$ cat src/rtl/memory_master_if.sv
// Bundle of every signal between memory_master and its environment, apart from clk and reset.
//   command port : cmd_valid, cmd_ready, cmd_wr, cmd_addr, cmd_wdata
//   result port  : res_valid, res_ready, res_rdata, res_err
//   slave bus    : wr, rd, addr, wdata, rdata, response
//   status       : err_count
// The master modport is the memory_master view. The slave modport is the view of the
// environment that issues commands and plays the memory slave.
interface memory_master_if #(
    parameter int unsigned ADDR_WIDTH = 8,
    parameter int unsigned DATA_WIDTH = 32
);
    logic                  cmd_valid;
    logic                  cmd_ready;
    logic                  cmd_wr;
    logic [ADDR_WIDTH-1:0] cmd_addr;
    logic [DATA_WIDTH-1:0] cmd_wdata;
    logic                  res_valid;
    logic                  res_ready;
    logic [DATA_WIDTH-1:0] res_rdata;
    logic [1:0]            res_err;
    logic                  wr;
    logic                  rd;
    logic [ADDR_WIDTH-1:0] addr;
    logic [DATA_WIDTH-1:0] wdata;
    logic [DATA_WIDTH-1:0] rdata;
    logic                  response;
    logic [7:0]            err_count;

    modport master (
        input  cmd_valid, cmd_wr, cmd_addr, cmd_wdata, res_ready, rdata, response,
        output cmd_ready, res_valid, res_rdata, res_err, wr, rd, addr, wdata, err_count
    );

    modport slave (
        output cmd_valid, cmd_wr, cmd_addr, cmd_wdata, res_ready, rdata, response,
        input  cmd_ready, res_valid, res_rdata, res_err, wr, rd, addr, wdata, err_count
    );
endinterface

$ cat src/rtl/memory_master.sv
// memory_master: bus initiator for the memory slave. It accepts one read or write command,
// drives a single bus transaction for it, then presents read data and a status code on the
// result port.
//   clk   : clock, all logic on posedge
//   reset : synchronous, active-low
//   bus   : memory_master_if.master
//           command port (valid/ready), result port (valid/ready), slave bus strobes,
//           and err_count
// Status codes: 00 ok, 01 address out of range, 10 slave timeout.
module memory_master #(
    parameter int unsigned ADDR_WIDTH = 8,
    parameter int unsigned DATA_WIDTH = 32,
    parameter int unsigned MEM_SIZE   = 16,
    parameter int unsigned TIMEOUT    = 16
) (
    input  logic              clk,
    input  logic              reset,
    memory_master_if.master   bus
);
    typedef enum logic [1:0] {StIdle, StReq, StDone} state_e;

    localparam int unsigned            CntWidth = $clog2(TIMEOUT);
    localparam logic [CntWidth-1:0]    CntLast  = CntWidth'(TIMEOUT - 1);
    localparam logic [1:0]             ErrOk    = 2'b00;
    localparam logic [1:0]             ErrRange = 2'b01;
    localparam logic [1:0]             ErrTmo   = 2'b10;

    state_e                state_q, state_d;
    logic [CntWidth-1:0]   cnt_q, cnt_d;
    logic                  wr_q, wr_d;
    logic                  rd_q, rd_d;
    logic [ADDR_WIDTH-1:0] addr_q, addr_d;
    logic [DATA_WIDTH-1:0] wdata_q, wdata_d;
    logic [DATA_WIDTH-1:0] res_rdata_q, res_rdata_d;
    logic [1:0]            res_err_q, res_err_d;
    logic [7:0]            err_count_q, err_count_d;
    logic                  err_entry;

    // Ready is gated by reset so no command is taken while reset is being asserted.
    assign bus.cmd_ready = (state_q == StIdle) && reset;
    assign bus.res_valid = (state_q == StDone);
    assign bus.wr        = wr_q;
    assign bus.rd        = rd_q;
    assign bus.addr      = addr_q;
    assign bus.wdata     = wdata_q;
    assign bus.res_rdata = res_rdata_q;
    assign bus.res_err   = res_err_q;
    assign bus.err_count = err_count_q;

    always_comb begin
        state_d     = state_q;
        cnt_d       = cnt_q;
        wr_d        = wr_q;
        rd_d        = rd_q;
        addr_d      = addr_q;
        wdata_d     = wdata_q;
        res_rdata_d = res_rdata_q;
        res_err_d   = res_err_q;
        err_entry   = 1'b0;

        unique case (state_q)
            StIdle: begin
                if (bus.cmd_valid && bus.cmd_ready) begin
                    if (32'(bus.cmd_addr) >= MEM_SIZE) begin
                        // Rejected without touching the bus.
                        state_d     = StDone;
                        res_rdata_d = '0;
                        res_err_d   = ErrRange;
                        err_entry   = 1'b1;
                    end else begin
                        state_d = StReq;
                        cnt_d   = '0;
                        addr_d  = bus.cmd_addr;
                        wdata_d = bus.cmd_wr ? bus.cmd_wdata : '0;
                        wr_d    = bus.cmd_wr;
                        rd_d    = !bus.cmd_wr;
                    end
                end
            end
            StReq: begin
                // A response on the last allowed cycle still counts as success.
                if (bus.response) begin
                    state_d     = StDone;
                    wr_d        = 1'b0;
                    rd_d        = 1'b0;
                    res_rdata_d = rd_q ? bus.rdata : '0;
                    res_err_d   = ErrOk;
                end else if (cnt_q == CntLast) begin
                    state_d     = StDone;
                    wr_d        = 1'b0;
                    rd_d        = 1'b0;
                    res_rdata_d = '0;
                    res_err_d   = ErrTmo;
                    err_entry   = 1'b1;
                end else begin
                    cnt_d = cnt_q + 1'b1;
                end
            end
            StDone: begin
                if (bus.res_ready) begin
                    state_d = StIdle;
                end
            end
            default: begin
                state_d = StIdle;
            end
        endcase

        err_count_d = err_count_q;
        if (err_entry && (err_count_q != 8'hFF)) begin
            err_count_d = err_count_q + 8'd1;
        end
    end

    always_ff @(posedge clk) begin
        if (!reset) begin
            state_q     <= StIdle;
            cnt_q       <= '0;
            wr_q        <= 1'b0;
            rd_q        <= 1'b0;
            addr_q      <= '0;
            wdata_q     <= '0;
            res_rdata_q <= '0;
            res_err_q   <= '0;
            err_count_q <= '0;
        end else begin
            state_q     <= state_d;
            cnt_q       <= cnt_d;
            wr_q        <= wr_d;
            rd_q        <= rd_d;
            addr_q      <= addr_d;
            wdata_q     <= wdata_d;
            res_rdata_q <= res_rdata_d;
            res_err_q   <= res_err_d;
            err_count_q <= err_count_d;
        end
    end
endmodule
$ cat src/flat_wrapper.sv
// flat-port wrapper written by rule: the top's interface ports become plain ports
module memory_master_flat 
#(
    parameter int unsigned ADDR_WIDTH = 8,
    parameter int unsigned DATA_WIDTH = 32,
    parameter int unsigned MEM_SIZE   = 16,
    parameter int unsigned TIMEOUT    = 16
)
  (clk, reset, bus_cmd_valid, bus_cmd_wr, bus_cmd_addr, bus_cmd_wdata, bus_res_ready, bus_rdata, bus_response, bus_cmd_ready, bus_res_valid, bus_res_rdata, bus_res_err, bus_wr, bus_rd, bus_addr, bus_wdata, bus_err_count);
  memory_master_if #(.ADDR_WIDTH(ADDR_WIDTH), .DATA_WIDTH(DATA_WIDTH)) bus_i ();
  input  logic clk;
  input  logic reset;
  input wire logic [$bits(bus_i.cmd_valid)-1:0] bus_cmd_valid;
  input wire logic [$bits(bus_i.cmd_wr)-1:0] bus_cmd_wr;
  input wire logic [$bits(bus_i.cmd_addr)-1:0] bus_cmd_addr;
  input wire logic [$bits(bus_i.cmd_wdata)-1:0] bus_cmd_wdata;
  input wire logic [$bits(bus_i.res_ready)-1:0] bus_res_ready;
  input wire logic [$bits(bus_i.rdata)-1:0] bus_rdata;
  input wire logic [$bits(bus_i.response)-1:0] bus_response;
  output wire logic [$bits(bus_i.cmd_ready)-1:0] bus_cmd_ready;
  output wire logic [$bits(bus_i.res_valid)-1:0] bus_res_valid;
  output wire logic [$bits(bus_i.res_rdata)-1:0] bus_res_rdata;
  output wire logic [$bits(bus_i.res_err)-1:0] bus_res_err;
  output wire logic [$bits(bus_i.wr)-1:0] bus_wr;
  output wire logic [$bits(bus_i.rd)-1:0] bus_rd;
  output wire logic [$bits(bus_i.addr)-1:0] bus_addr;
  output wire logic [$bits(bus_i.wdata)-1:0] bus_wdata;
  output wire logic [$bits(bus_i.err_count)-1:0] bus_err_count;
  assign bus_i.cmd_valid = bus_cmd_valid;
  assign bus_i.cmd_wr = bus_cmd_wr;
  assign bus_i.cmd_addr = bus_cmd_addr;
  assign bus_i.cmd_wdata = bus_cmd_wdata;
  assign bus_i.res_ready = bus_res_ready;
  assign bus_i.rdata = bus_rdata;
  assign bus_i.response = bus_response;
  assign bus_cmd_ready = bus_i.cmd_ready;
  assign bus_res_valid = bus_i.res_valid;
  assign bus_res_rdata = bus_i.res_rdata;
  assign bus_res_err = bus_i.res_err;
  assign bus_wr = bus_i.wr;
  assign bus_rd = bus_i.rd;
  assign bus_addr = bus_i.addr;
  assign bus_wdata = bus_i.wdata;
  assign bus_err_count = bus_i.err_count;
  memory_master #(.ADDR_WIDTH(ADDR_WIDTH), .DATA_WIDTH(DATA_WIDTH), .MEM_SIZE(MEM_SIZE), .TIMEOUT(TIMEOUT)) u_core (.clk(clk), .reset(reset), .bus(bus_i));
endmodule
$ cat config.mk
export PLATFORM = asap7
export DESIGN_NAME = memory_master_flat
export DESIGN_NICKNAME = d
export VERILOG_FILES = /design/src/rtl/memory_master_if.sv /design/src/rtl/memory_master.sv /design/src/flat_wrapper.sv
export SDC_FILE = /design/constraint.sdc
export NUM_CORES = 1
export LEC_CHECK = 0
export ABC_AREA = 1
export BUFFER_PORTS_ARGS = -buffer_cell BUFx2_ASAP7_75t_R
export CORE_MARGIN = 1.2
export CORE_UTILIZATION = 52
export CORNER = WC
export DETAILED_ROUTE_END_ITERATION = 8
export PLACE_DENSITY = 0.82
export SLEW_MARGIN = 40
export SYNTH_ARGS = -nofsm -noshare
export SYNTH_HDL_FRONTEND = slang
export SYNTH_SLANG_ARGS = --single-unit
$ cat constraint.sdc
# times in ps, capacitances in fF
create_clock -name clk -period 510 [get_ports clk]
set_input_delay 153 -clock clk [delete_from_list [all_inputs] [get_ports clk]]
set_output_delay 153 -clock clk [all_outputs]
set_load 2 [all_outputs]
# Word level (Yosys, flattened, before mapping)
# Cells that the tools add are included.
word_totals:
  ff_bits: 90
  word_cells: 70
op_classes:
  n_addsub: 2
  magnitude_cmp: 1
  n_eq_ne: 11
  mux: 35
  bitwise_logic: 1
  n_reduce_logical: 11
op_table:
  columns: ["operator", "count"]
  rows:
  - ["32-bit 2-to-1 mux", 6]
  - ["32-bit case mux with 2 select lines", 1]
  - ["2-bit 2-to-1 mux", 8]
  - ["4-bit 2-to-1 mux", 4]
  - ["2-bit inequality test (second input constant)", 6]
  - ["1-bit 2-to-1 mux", 10]
  - ["8-bit by 1-bit adder with 8-bit output (second input constant)", 1]
  - ["8-bit by 5-bit greater-or-equal comparator with 1-bit output (second input constant)", 1]
  - ["8-bit inequality test (second input constant)", 1]
  - ["4-bit case mux with 2 select lines", 1]
  - ["4-bit AND reduction", 2]
  - ["1-bit case mux with 2 select lines", 3]
  - ["2-bit case mux with 3 select lines", 1]
  - ["3-bit AND reduction", 2]
  - ["5-bit AND reduction", 1]
  - ["4-bit by 1-bit adder with 4-bit output (second input constant)", 1]
  - ["4-bit equality test (second input constant)", 1]
  - ["2-bit case mux with 2 select lines", 1]
  - ["1-bit logical AND", 3]
  - ["3-bit by 2-bit inequality test with 1-bit output (second input constant)", 1]
  - ["2-bit by 1-bit equality test with 1-bit output (second input constant)", 1]
  - ["2-bit equality test (second input constant)", 1]
  - ["2-bit zero test", 1]
  - ["2-bit nonzero test", 1]
  - ["other kinds (2)", 2]

# Logic depth before layout (Yosys ltp)
# Gate-level depths: netlist of the first run.
logic_depth:
  depth_word: 6
  depth_mapped: 8
  depth_no_buf: 7

# Least setup slack after synthesis of the first run
# Ideal clock, no wire load.
synth_path:
  path_type: "input port to flip-flop"
  startpoint: "input port reset"
  endpoint: "register u_core.res_rdata_q[2] (netlist: u_core.bus.res_rdata[2])"
  setup_ps: 29.9
  arrival_time_ps: 423.4
  required_time_ps: 480.1
  path_slack_ps: 56.7
  path_stages: 7
  n_path_buf: 2
  path_cell_list: "BUFx3 NAND3x2 AOI211x1 OAI21x1 BUFx12f NAND2x1 AOI21x1"
synth_between:
  elab_chain_cells: 4
synth_lines:
  columns: ["item", "line", "rtl"]
  rows:
  - ["start, declared", "flat_wrapper.sv:12", "input logic reset;"]
  - ["1-bit logical AND", "memory_master.sv:40", "assign bus.cmd_ready = (state_q == StIdle) && reset;"]
  - ["1-bit logical AND", "memory_master.sv:63", "if (bus.cmd_valid && bus.cmd_ready) begin"]
  - ["2-bit inequality test (no source line)", null, null]
  - ["4-bit AND reduction (no source line)", null, null]
  - ["end signal, assigned", "memory_master.sv:133", "res_rdata_q <= res_rdata_d;"]
  - ["end, declared", "memory_master.sv:34", "logic [DATA_WIDTH-1:0] res_rdata_q, res_rdata_d;"]
# Several ways; a longest one is shown, not always the timed one.
# A chain may end at the register's enable or synchronous reset.

# Final worst setup path of the first run
layout_path:
  startpoint: "register u_core.state_q[1]"
  endpoint: "output port bus_res_valid"
layout_between:
  elab_chain_cells: 1
layout_lines:
  columns: ["item", "line", "rtl"]
  rows:
  - ["start, declared", "memory_master.sv:28", "state_e state_q, state_d;"]
  - ["start signal, assigned", "memory_master.sv:117", "state_q <= StIdle;"]
  - ["start signal, assigned", "memory_master.sv:127", "state_q <= state_d;"]
  - ["2-bit equality test", "memory_master.sv:41", "assign bus.res_valid = (state_q == StDone);"]
  - ["end, declared", "flat_wrapper.sv:21", "output wire logic [$bits(bus_i.res_valid)-1:0] bus_res_valid;"]
# Every way passes these cells.

==> results.sh, run 1 <==
export IMPL_critPathCaptureType="output port"
export IMPL_fin_setup_tns_ps=0
export IMPL_powerDensity_nw_per_um2=3975
export IMPL_via_per_inst=5.850
export IMPL_synth_xor_area_share_pct=1.513
export IMPL_max_vdd_ir_drop_mv=2.017
export IMPL_cts_setup_buffers=0
export IMPL_wl_um=1247
export IMPL_gp_congestion=0.5645
export IMPL_drt_pass1_iterations=4
export IMPL_synthDistinctLibCells=26
export IMPL_die_area_um2=181.1
export IMPL_worst_setup_path_start_kind="flip-flop"
export IMPL_cts_sinks=90
export IMPL_ant_nets=0
export IMPL_cts_made_buffers=9
export IMPL_netlist_area_um2=63.58
export IMPL_grt_overflow_total=0
export IMPL_crit_chain="BUFx2, NOR2x1, BUFx2"
export IMPL_synth_compound_area_share_pct=20.68
export IMPL_drt_iter0_markers=72
export IMPL_dpl_cell_area_um2=76.69
export IMPL_syn_inst=504
export IMPL_clk_latency_ps=94
export IMPL_critPathRequiredTime_ps=357
export IMPL_syn2layout_area_growth_pct=24.05
export IMPL_grt_max_degree=33
export IMPL_min_period_ps=493.7
export IMPL_routedWlPerCell_um=1.656
export IMPL_finalHoldViolCount=0
export IMPL_grt_first_pass_wirelength_um=2049
export IMPL_die_y_um=13.46
export IMPL_port_buffers=163
export IMPL_synth_adder_area_share_pct=0
export IMPL_clock_fmax_mhz=2026
export IMPL_cp_slowest_stage_delay_ps=125
export IMPL_tightest_slew_ps=171.6
export IMPL_synth_comb_area_leader="simple AND/OR/NAND/NOR gates"
export IMPL_synth_avg_cell_area_um2=0.1262
export IMPL_grt_pass1_vias=4575
export IMPL_layout_cell_area_non_filler_um2=78.88
export IMPL_cp_data_arrival_time_ps=341
export IMPL_yosys_area_share_simple_pct=23.73
export IMPL_cts_max_level=3
export IMPL_ctsLongestPathBuffers=2
export IMPL_critPathMaxFanout=4
export IMPL_ys_flop_type="DFFHQNx1"
export IMPL_p_leak_nw=1062
export IMPL_cp_common_cell="BUFx2"
export IMPL_cts_tree="built"
export IMPL_core_area_um2=118.4
export IMPL_vias=4405
export IMPL_cts_hold_buffers=0
export IMPL_place_hpwl_um=1011
export IMPL_drv_slew=0
export IMPL_min_period_over_period_pct=96.80
export IMPL_nets=746
export IMPL_yosys_warnings=1
export IMPL_synth_largest_area_cell="DFFHQNx1"
export IMPL_fillCellCount=600
export IMPL_yosysMostFrequentCell="INVx1"
export IMPL_hold_path_class="flip-flop to flip-flop"
export IMPL_rows=40
export IMPL_rsz0062_at_grt="no"
export IMPL_r2r_slack_ps=73
export IMPL_top_level_ports=164
export IMPL_dieWidth_um=13.46
export IMPL_synth_top_cells_by_count="122 x INVx1, 90 x DFFHQNx1, 77 x NAND2x1"
export IMPL_drive_gt1_share_pct=33.28
export IMPL_ys_seq_area_share_pct=41.27
export IMPL_crit_path_top_delay_cell="DFFHQNx1"
export IMPL_fin_skew_ps=6.865
export IMPL_relSlewSlack_pct=46.39
export IMPL_drc=0
export IMPL_synth_nets=582
export IMPL_initial_core_util_pct=53.71
export IMPL_clk_pin_slew_ps=41
export IMPL_hold_worst_slack_ps=75.61
export IMPL_outcome="completed"
export IMPL_synthArstFlopShare_pct=0
export IMPL_n_antenna_cell=0
export IMPL_synth_area_leaders="DFFHQNx1 41%, NAND2x1 11%, AOI21x1 10%, INVx1 8.4%, OAI21x1 6.8%"
export IMPL_cts_root_buf="BUFx4"
export IMPL_finalSetupViolCount=0
export IMPL_drv_cap=0
export IMPL_netlist_area_leader_share_pct=41.27
export IMPL_critical_path_class="flip-flop to output port"
export IMPL_grt_util_all_layers_pct=8.561
export IMPL_yosys_register_bits=90
## timing repair
| item | CTS | global route |
|---|---|---|
| endpoints found under the setup margin | 0 | 1 |
| endpoints found under the hold margin | 0 | 0 |
| resized for setup | 0 | 1 |
## stage by stage
stage	utilization, %	std cells	power (mW)	setup WS (ps)
2_1_floorplan	-	504	0.1936	56.70
3_3_place_gp	64.78	737	0.2049	32.53
3_5_place_dp	64.78	737	0.2051	23.47
4_1_cts	66.61	753	0.3146	6.487
5_1_grt	66.63	753	0.3207	2.056
6_report	66.63	753	0.3136	16.31
## worst max-delay path: cells and delay by family (launching register included)
family	cells	cell delay, ps
flops	1	125
buf+inv	2	97
simple gates	1	24
## area by class of cell
type                    count  area (um^2)  share of cell area (%)
well taps                  80        2.333                   2.957
multi-input cells         265        29.20                   37.02
clock buffers              13        1.881                   2.384
repair buffers            178        13.37                   16.95
flip-flops and latches     90        26.26                   33.29
inverters                 124        5.540                   7.024
clock inverters             3       0.2916                  0.3697
## flip-flops by register name (all words and copies together) (netlist names)
signal and flops:
u_core.bus.err_count 8, u_core.bus.res_err 2, u_core.bus.wdata 32, u_core.bus.wr 1, u_core.bus.rd 1, u_core.bus.addr 8
u_core.bus.res_rdata 32, u_core.cnt_q 4, u_core.state_q 2
## routing by layer
metal	wire length, um	part of all wire, %	track usage [%]	vias to the layer above
M2	462	37	18.10	2185
M7	0	0	0	-
M1	-	-	-	1854
M4	142	11	4.418	98
M6	0	0	0	0
M5	76	6.1	3.370	0
M3	565	45	16.24	268
## report_power, final
group	total, mW	internal (mW)	switching [mW]
logic	0.0315	0.0123	0.0184
registers	0.166	0.165	0.00113
clock network	0.116	0.0588	0.0571
## worst paths after layout
kind	startpoint	to	cells past startpoint
max	u_core.state_q[1]	bus_res_valid	3
min	u_core.bus.wdata[18]	u_core.bus.wdata[18]	1
max reg2reg	u_core.state_q[0]	u_core.bus.wdata[23]	7
min reg2reg	u_core.bus.wdata[18]	u_core.bus.wdata[18]	1
## cell usage in the layout (no fill, tap or decap), types with 2 or more instances in the layout
cell,n
BUFx2,169
INVx1,121
DFFHQNx1,89
NAND2x1,77
AOI21x1,56
OAI21x1,37
OR3x1,23
NOR2x1,17
NAND3x1,13
OAI22x1,10
NAND2x2,9
BUFx4,9
XOR2x2,6
OA21x2,4
AO21x1,3
BUFx6f,3
BUFx3,3
BUFx5,3
INVx5,2
AND3x1,2
NOR3x2,2
AND2x2,2
BUFx10,2
## cell families (layout without fill, tap and decap cells)
kind of cell / count (synthesis) / after routing
DFF: 90 / 90
AOI/OAI and AO/OA: 111 / 111
buffers and inverters: 149 / 318
and+or+nand+nor: 148 / 148
xor gates and xnor gates: 6 / 6
(Power assumes the default switching activity.)
==> inputs of run 2 (changes only) <==
--- a/config.mk
+++ b/config.mk
@@ -9,8 +9,9 @@
 export BUFFER_PORTS_ARGS = -buffer_cell BUFx2_ASAP7_75t_R
 export CORE_MARGIN = 1.2
-export CORE_UTILIZATION = 52
+export CORE_UTILIZATION = 53
 export CORNER = WC
+export CTS_BUF_LIST = BUFx8_ASAP7_75t_R
 export DETAILED_ROUTE_END_ITERATION = 8
-export PLACE_DENSITY = 0.82
+export PLACE_DENSITY = 0.83
 export SLEW_MARGIN = 40
 export SYNTH_ARGS = -nofsm -noshare
==> constraint.sdc (replaced) <==
# times in ps, capacitances in fF
create_clock -name clk -period 510 [get_ports clk]
set_input_delay 127.5 -clock clk [delete_from_list [all_inputs] [get_ports clk]]
set_output_delay 127.5 -clock clk [all_outputs]
set_load 2 [all_outputs]
==> results.sh, run 2 (same netlist as run 1, synthesis figures left out) <==
export IMPL_share_comb_of_total_power_pct=10.0
export IMPL_fin_setup_tns_ps=0
export IMPL_nets=746
export IMPL_cp_data_arrival_time_ps=326
export IMPL_dpl_cell_count=737
export IMPL_clk_pin_slew_ps=26
export IMPL_reg2reg_to="u_core.bus.wdata[21]"
export IMPL_drt_iter0_markers=84
export IMPL_cts_max_level=3
export IMPL_ctsLongestPathBuffers=2
export IMPL_grt_max_degree=33
export IMPL_top_level_ports=164
export IMPL_fillCellCount=639
export IMPL_via_per_inst=5.955
export IMPL_rows=40
export IMPL_critical_path_class="flip-flop to output port"
export IMPL_rsz0062_at_grt="no"
export IMPL_min_period_ps=453.6
export IMPL_rr_worst_depth=7
export IMPL_layoutNonFillerInstCount=753
export IMPL_cp_slowest_stage_delay_ps=98
export IMPL_hold_depth=1
export IMPL_max_vdd_ir_drop_mv=2.577
export IMPL_critPathRequiredTime_ps=383
export IMPL_grt_pass1_vias=4593
export IMPL_cts_sinks=90
export IMPL_ctsResizeCount=0
export IMPL_critPathMaxFanout=5
export IMPL_worstHoldEndpoint="u_core.bus.wdata[25]"
export IMPL_grt_util_all_layers_pct=9.001
export IMPL_cts_root_buf="BUFx8"
export IMPL_gp_congestion=0.5168
export IMPL_die_y_um=13.35
export IMPL_finalHoldViolCount=0
export IMPL_final_common_cell="BUFx2"
export IMPL_grt_overflow_total=0
export IMPL_syn2layout_area_growth_pct=24.01
export IMPL_drive_gt1_share_pct=33.14
export IMPL_crit_chain="BUFx2, INVx1, NOR2x1, BUFx2"
export IMPL_r2r_slack_ps=66
export IMPL_cp_common_cell="BUFx2"
export IMPL_ant_nets=0
export IMPL_drc=0
export IMPL_post_place_ws_ps=32.11
export IMPL_grt_first_pass_wirelength_um=2098
export IMPL_powerDensity_nw_per_um2=3986
export IMPL_min_period_over_period_pct=88.94
export IMPL_clock_fmax_mhz=2205
export IMPL_vias=4484
export IMPL_crit_path_top_delay_cell="DFFHQNx1"
export IMPL_initial_core_util_pct=53.97
export IMPL_cts_made_buffers=9
export IMPL_critPathCaptureType="output port"
export IMPL_clk_latency_ps=77
export IMPL_p_leak_nw=1060
export IMPL_core_area_um2=117.8
export IMPL_final_cell_mix="170 x BUFx2, 121 x INVx1, 90 x DFFHQNx1, 77 x NAND2x1, 56 x AOI21x1"
export IMPL_cts_hold_buffers=0
export IMPL_cts_setup_buffers=0
export IMPL_wl_um=1286
export IMPL_drv_slew=0
export IMPL_cts_tree="built"
export IMPL_hold_path_class="flip-flop to flip-flop"
export IMPL_drt_pass1_iterations=4
export IMPL_finalSetupViolCount=0
export IMPL_die_area_um2=178.3
export IMPL_switchingPower_uw=75.24
export IMPL_final_util_pct=66.93
export IMPL_worst_setup_path_start_kind="flip-flop"
export IMPL_hp_start="u_core.bus.wdata[25]"
export IMPL_drv_cap=0
export IMPL_dieWidth_um=13.35
export IMPL_clkPwrFrac_pct=36.7
export IMPL_relSlewSlack_pct=45.24
export IMPL_routedWlPerCell_um=1.708
export IMPL_tightest_slew_ps=175.2
export IMPL_swShare_pct=23.94
export IMPL_outcome="completed"
export IMPL_r2r_start="u_core.state_q[1]"
export IMPL_fin_ws_ps=56.40
export IMPL_fin_skew_ps=4.027
export IMPL_p_int_uw=238.0
export IMPL_seq_power_share_pct=53.3
export IMPL_place_hpwl_um=1026
export IMPL_n_antenna_cell=0
export IMPL_port_buffers=163
==> run 2: cell count changes in the layout (fill, tap and decap cells not counted), sizes merged <==
cell / delta
BUF: -2
INV: +2
==> run 2: critical path: cells and delay by family (launching register included) <==
family	cells	cell delay, ps
AND/OR/NAND/NOR	1	24
flip-flops	1	98
buffers and inverters	3	127
==> run 2: worst max path at each step <==
| stage | start | end | slack, ps | cells after the start |
|---|---|---|---|---|
| final | u_core.state_q[0] | bus_res_valid | 56 | 4 |
| after global routing | u_core.state_q[0] | bus_res_valid | 43 | 4 |
| after CTS | u_core.state_q[0] | bus_res_valid | 52 | 4 |
| after detailed placement | reset | u_core.bus.wdata[5] | 32 | 8 |
| after global placement | bus_cmd_addr[5] | u_core.bus.wdata[27] | 41 | 9 |
| after floorplan | reset | u_core.bus.res_rdata[2] | 82 | 7 |
==> run 2: power groups by stage <==
stage	sequential [mW]	combinational [mW]	clock [mW]
after global placement	0.173	0.0314	0
after floorplan	0.173	0.0206	0
after CTS	0.167	0.0317	0.117
after global routing	0.167	0.0331	0.122
after detailed placement	0.173	0.0316	0
final	0.167	0.0315	0.115
==> run 2: layer usage <==
metal | track usage, % | vias to the layer above | wire length, um
M7 | 0 | - | 0
M3 | 16.38 | 245 | 575
M1 | - | 1855 | -
M6 | 0 | 0 | 0
M5 | 4.752 | 0 | 96
M4 | 3.928 | 92 | 123
M2 | 19.44 | 2292 | 489
==> run 2: cell type report <==
class	instances	area (um^2)	share of cell area, %
Multi-Input combinational cell	265	29.20	37.04
Sequential cell	90	26.24	33.28
Timing Repair Buffer	178	13.27	16.83
Inverter	124	5.540	7.027
Tap cell	80	2.333	2.959
Clock buffer	11	1.925	2.441
Clock inverter	5	0.3353	0.4253
==> run 2: stage by stage <==
step | instance area [um^2] | power (mW) | hold WS (ps)
final | 78.85 | 0.3143 | 74.99
after global routing | 78.85 | 0.3225 | 74.04
after CTS | 78.85 | 0.3164 | 75.98
after detailed placement | 76.59 | 0.2050 | 75.73
after global placement | 76.59 | 0.2047 | 75.23
after floorplan | 63.58 | 0.1936 | 72.98
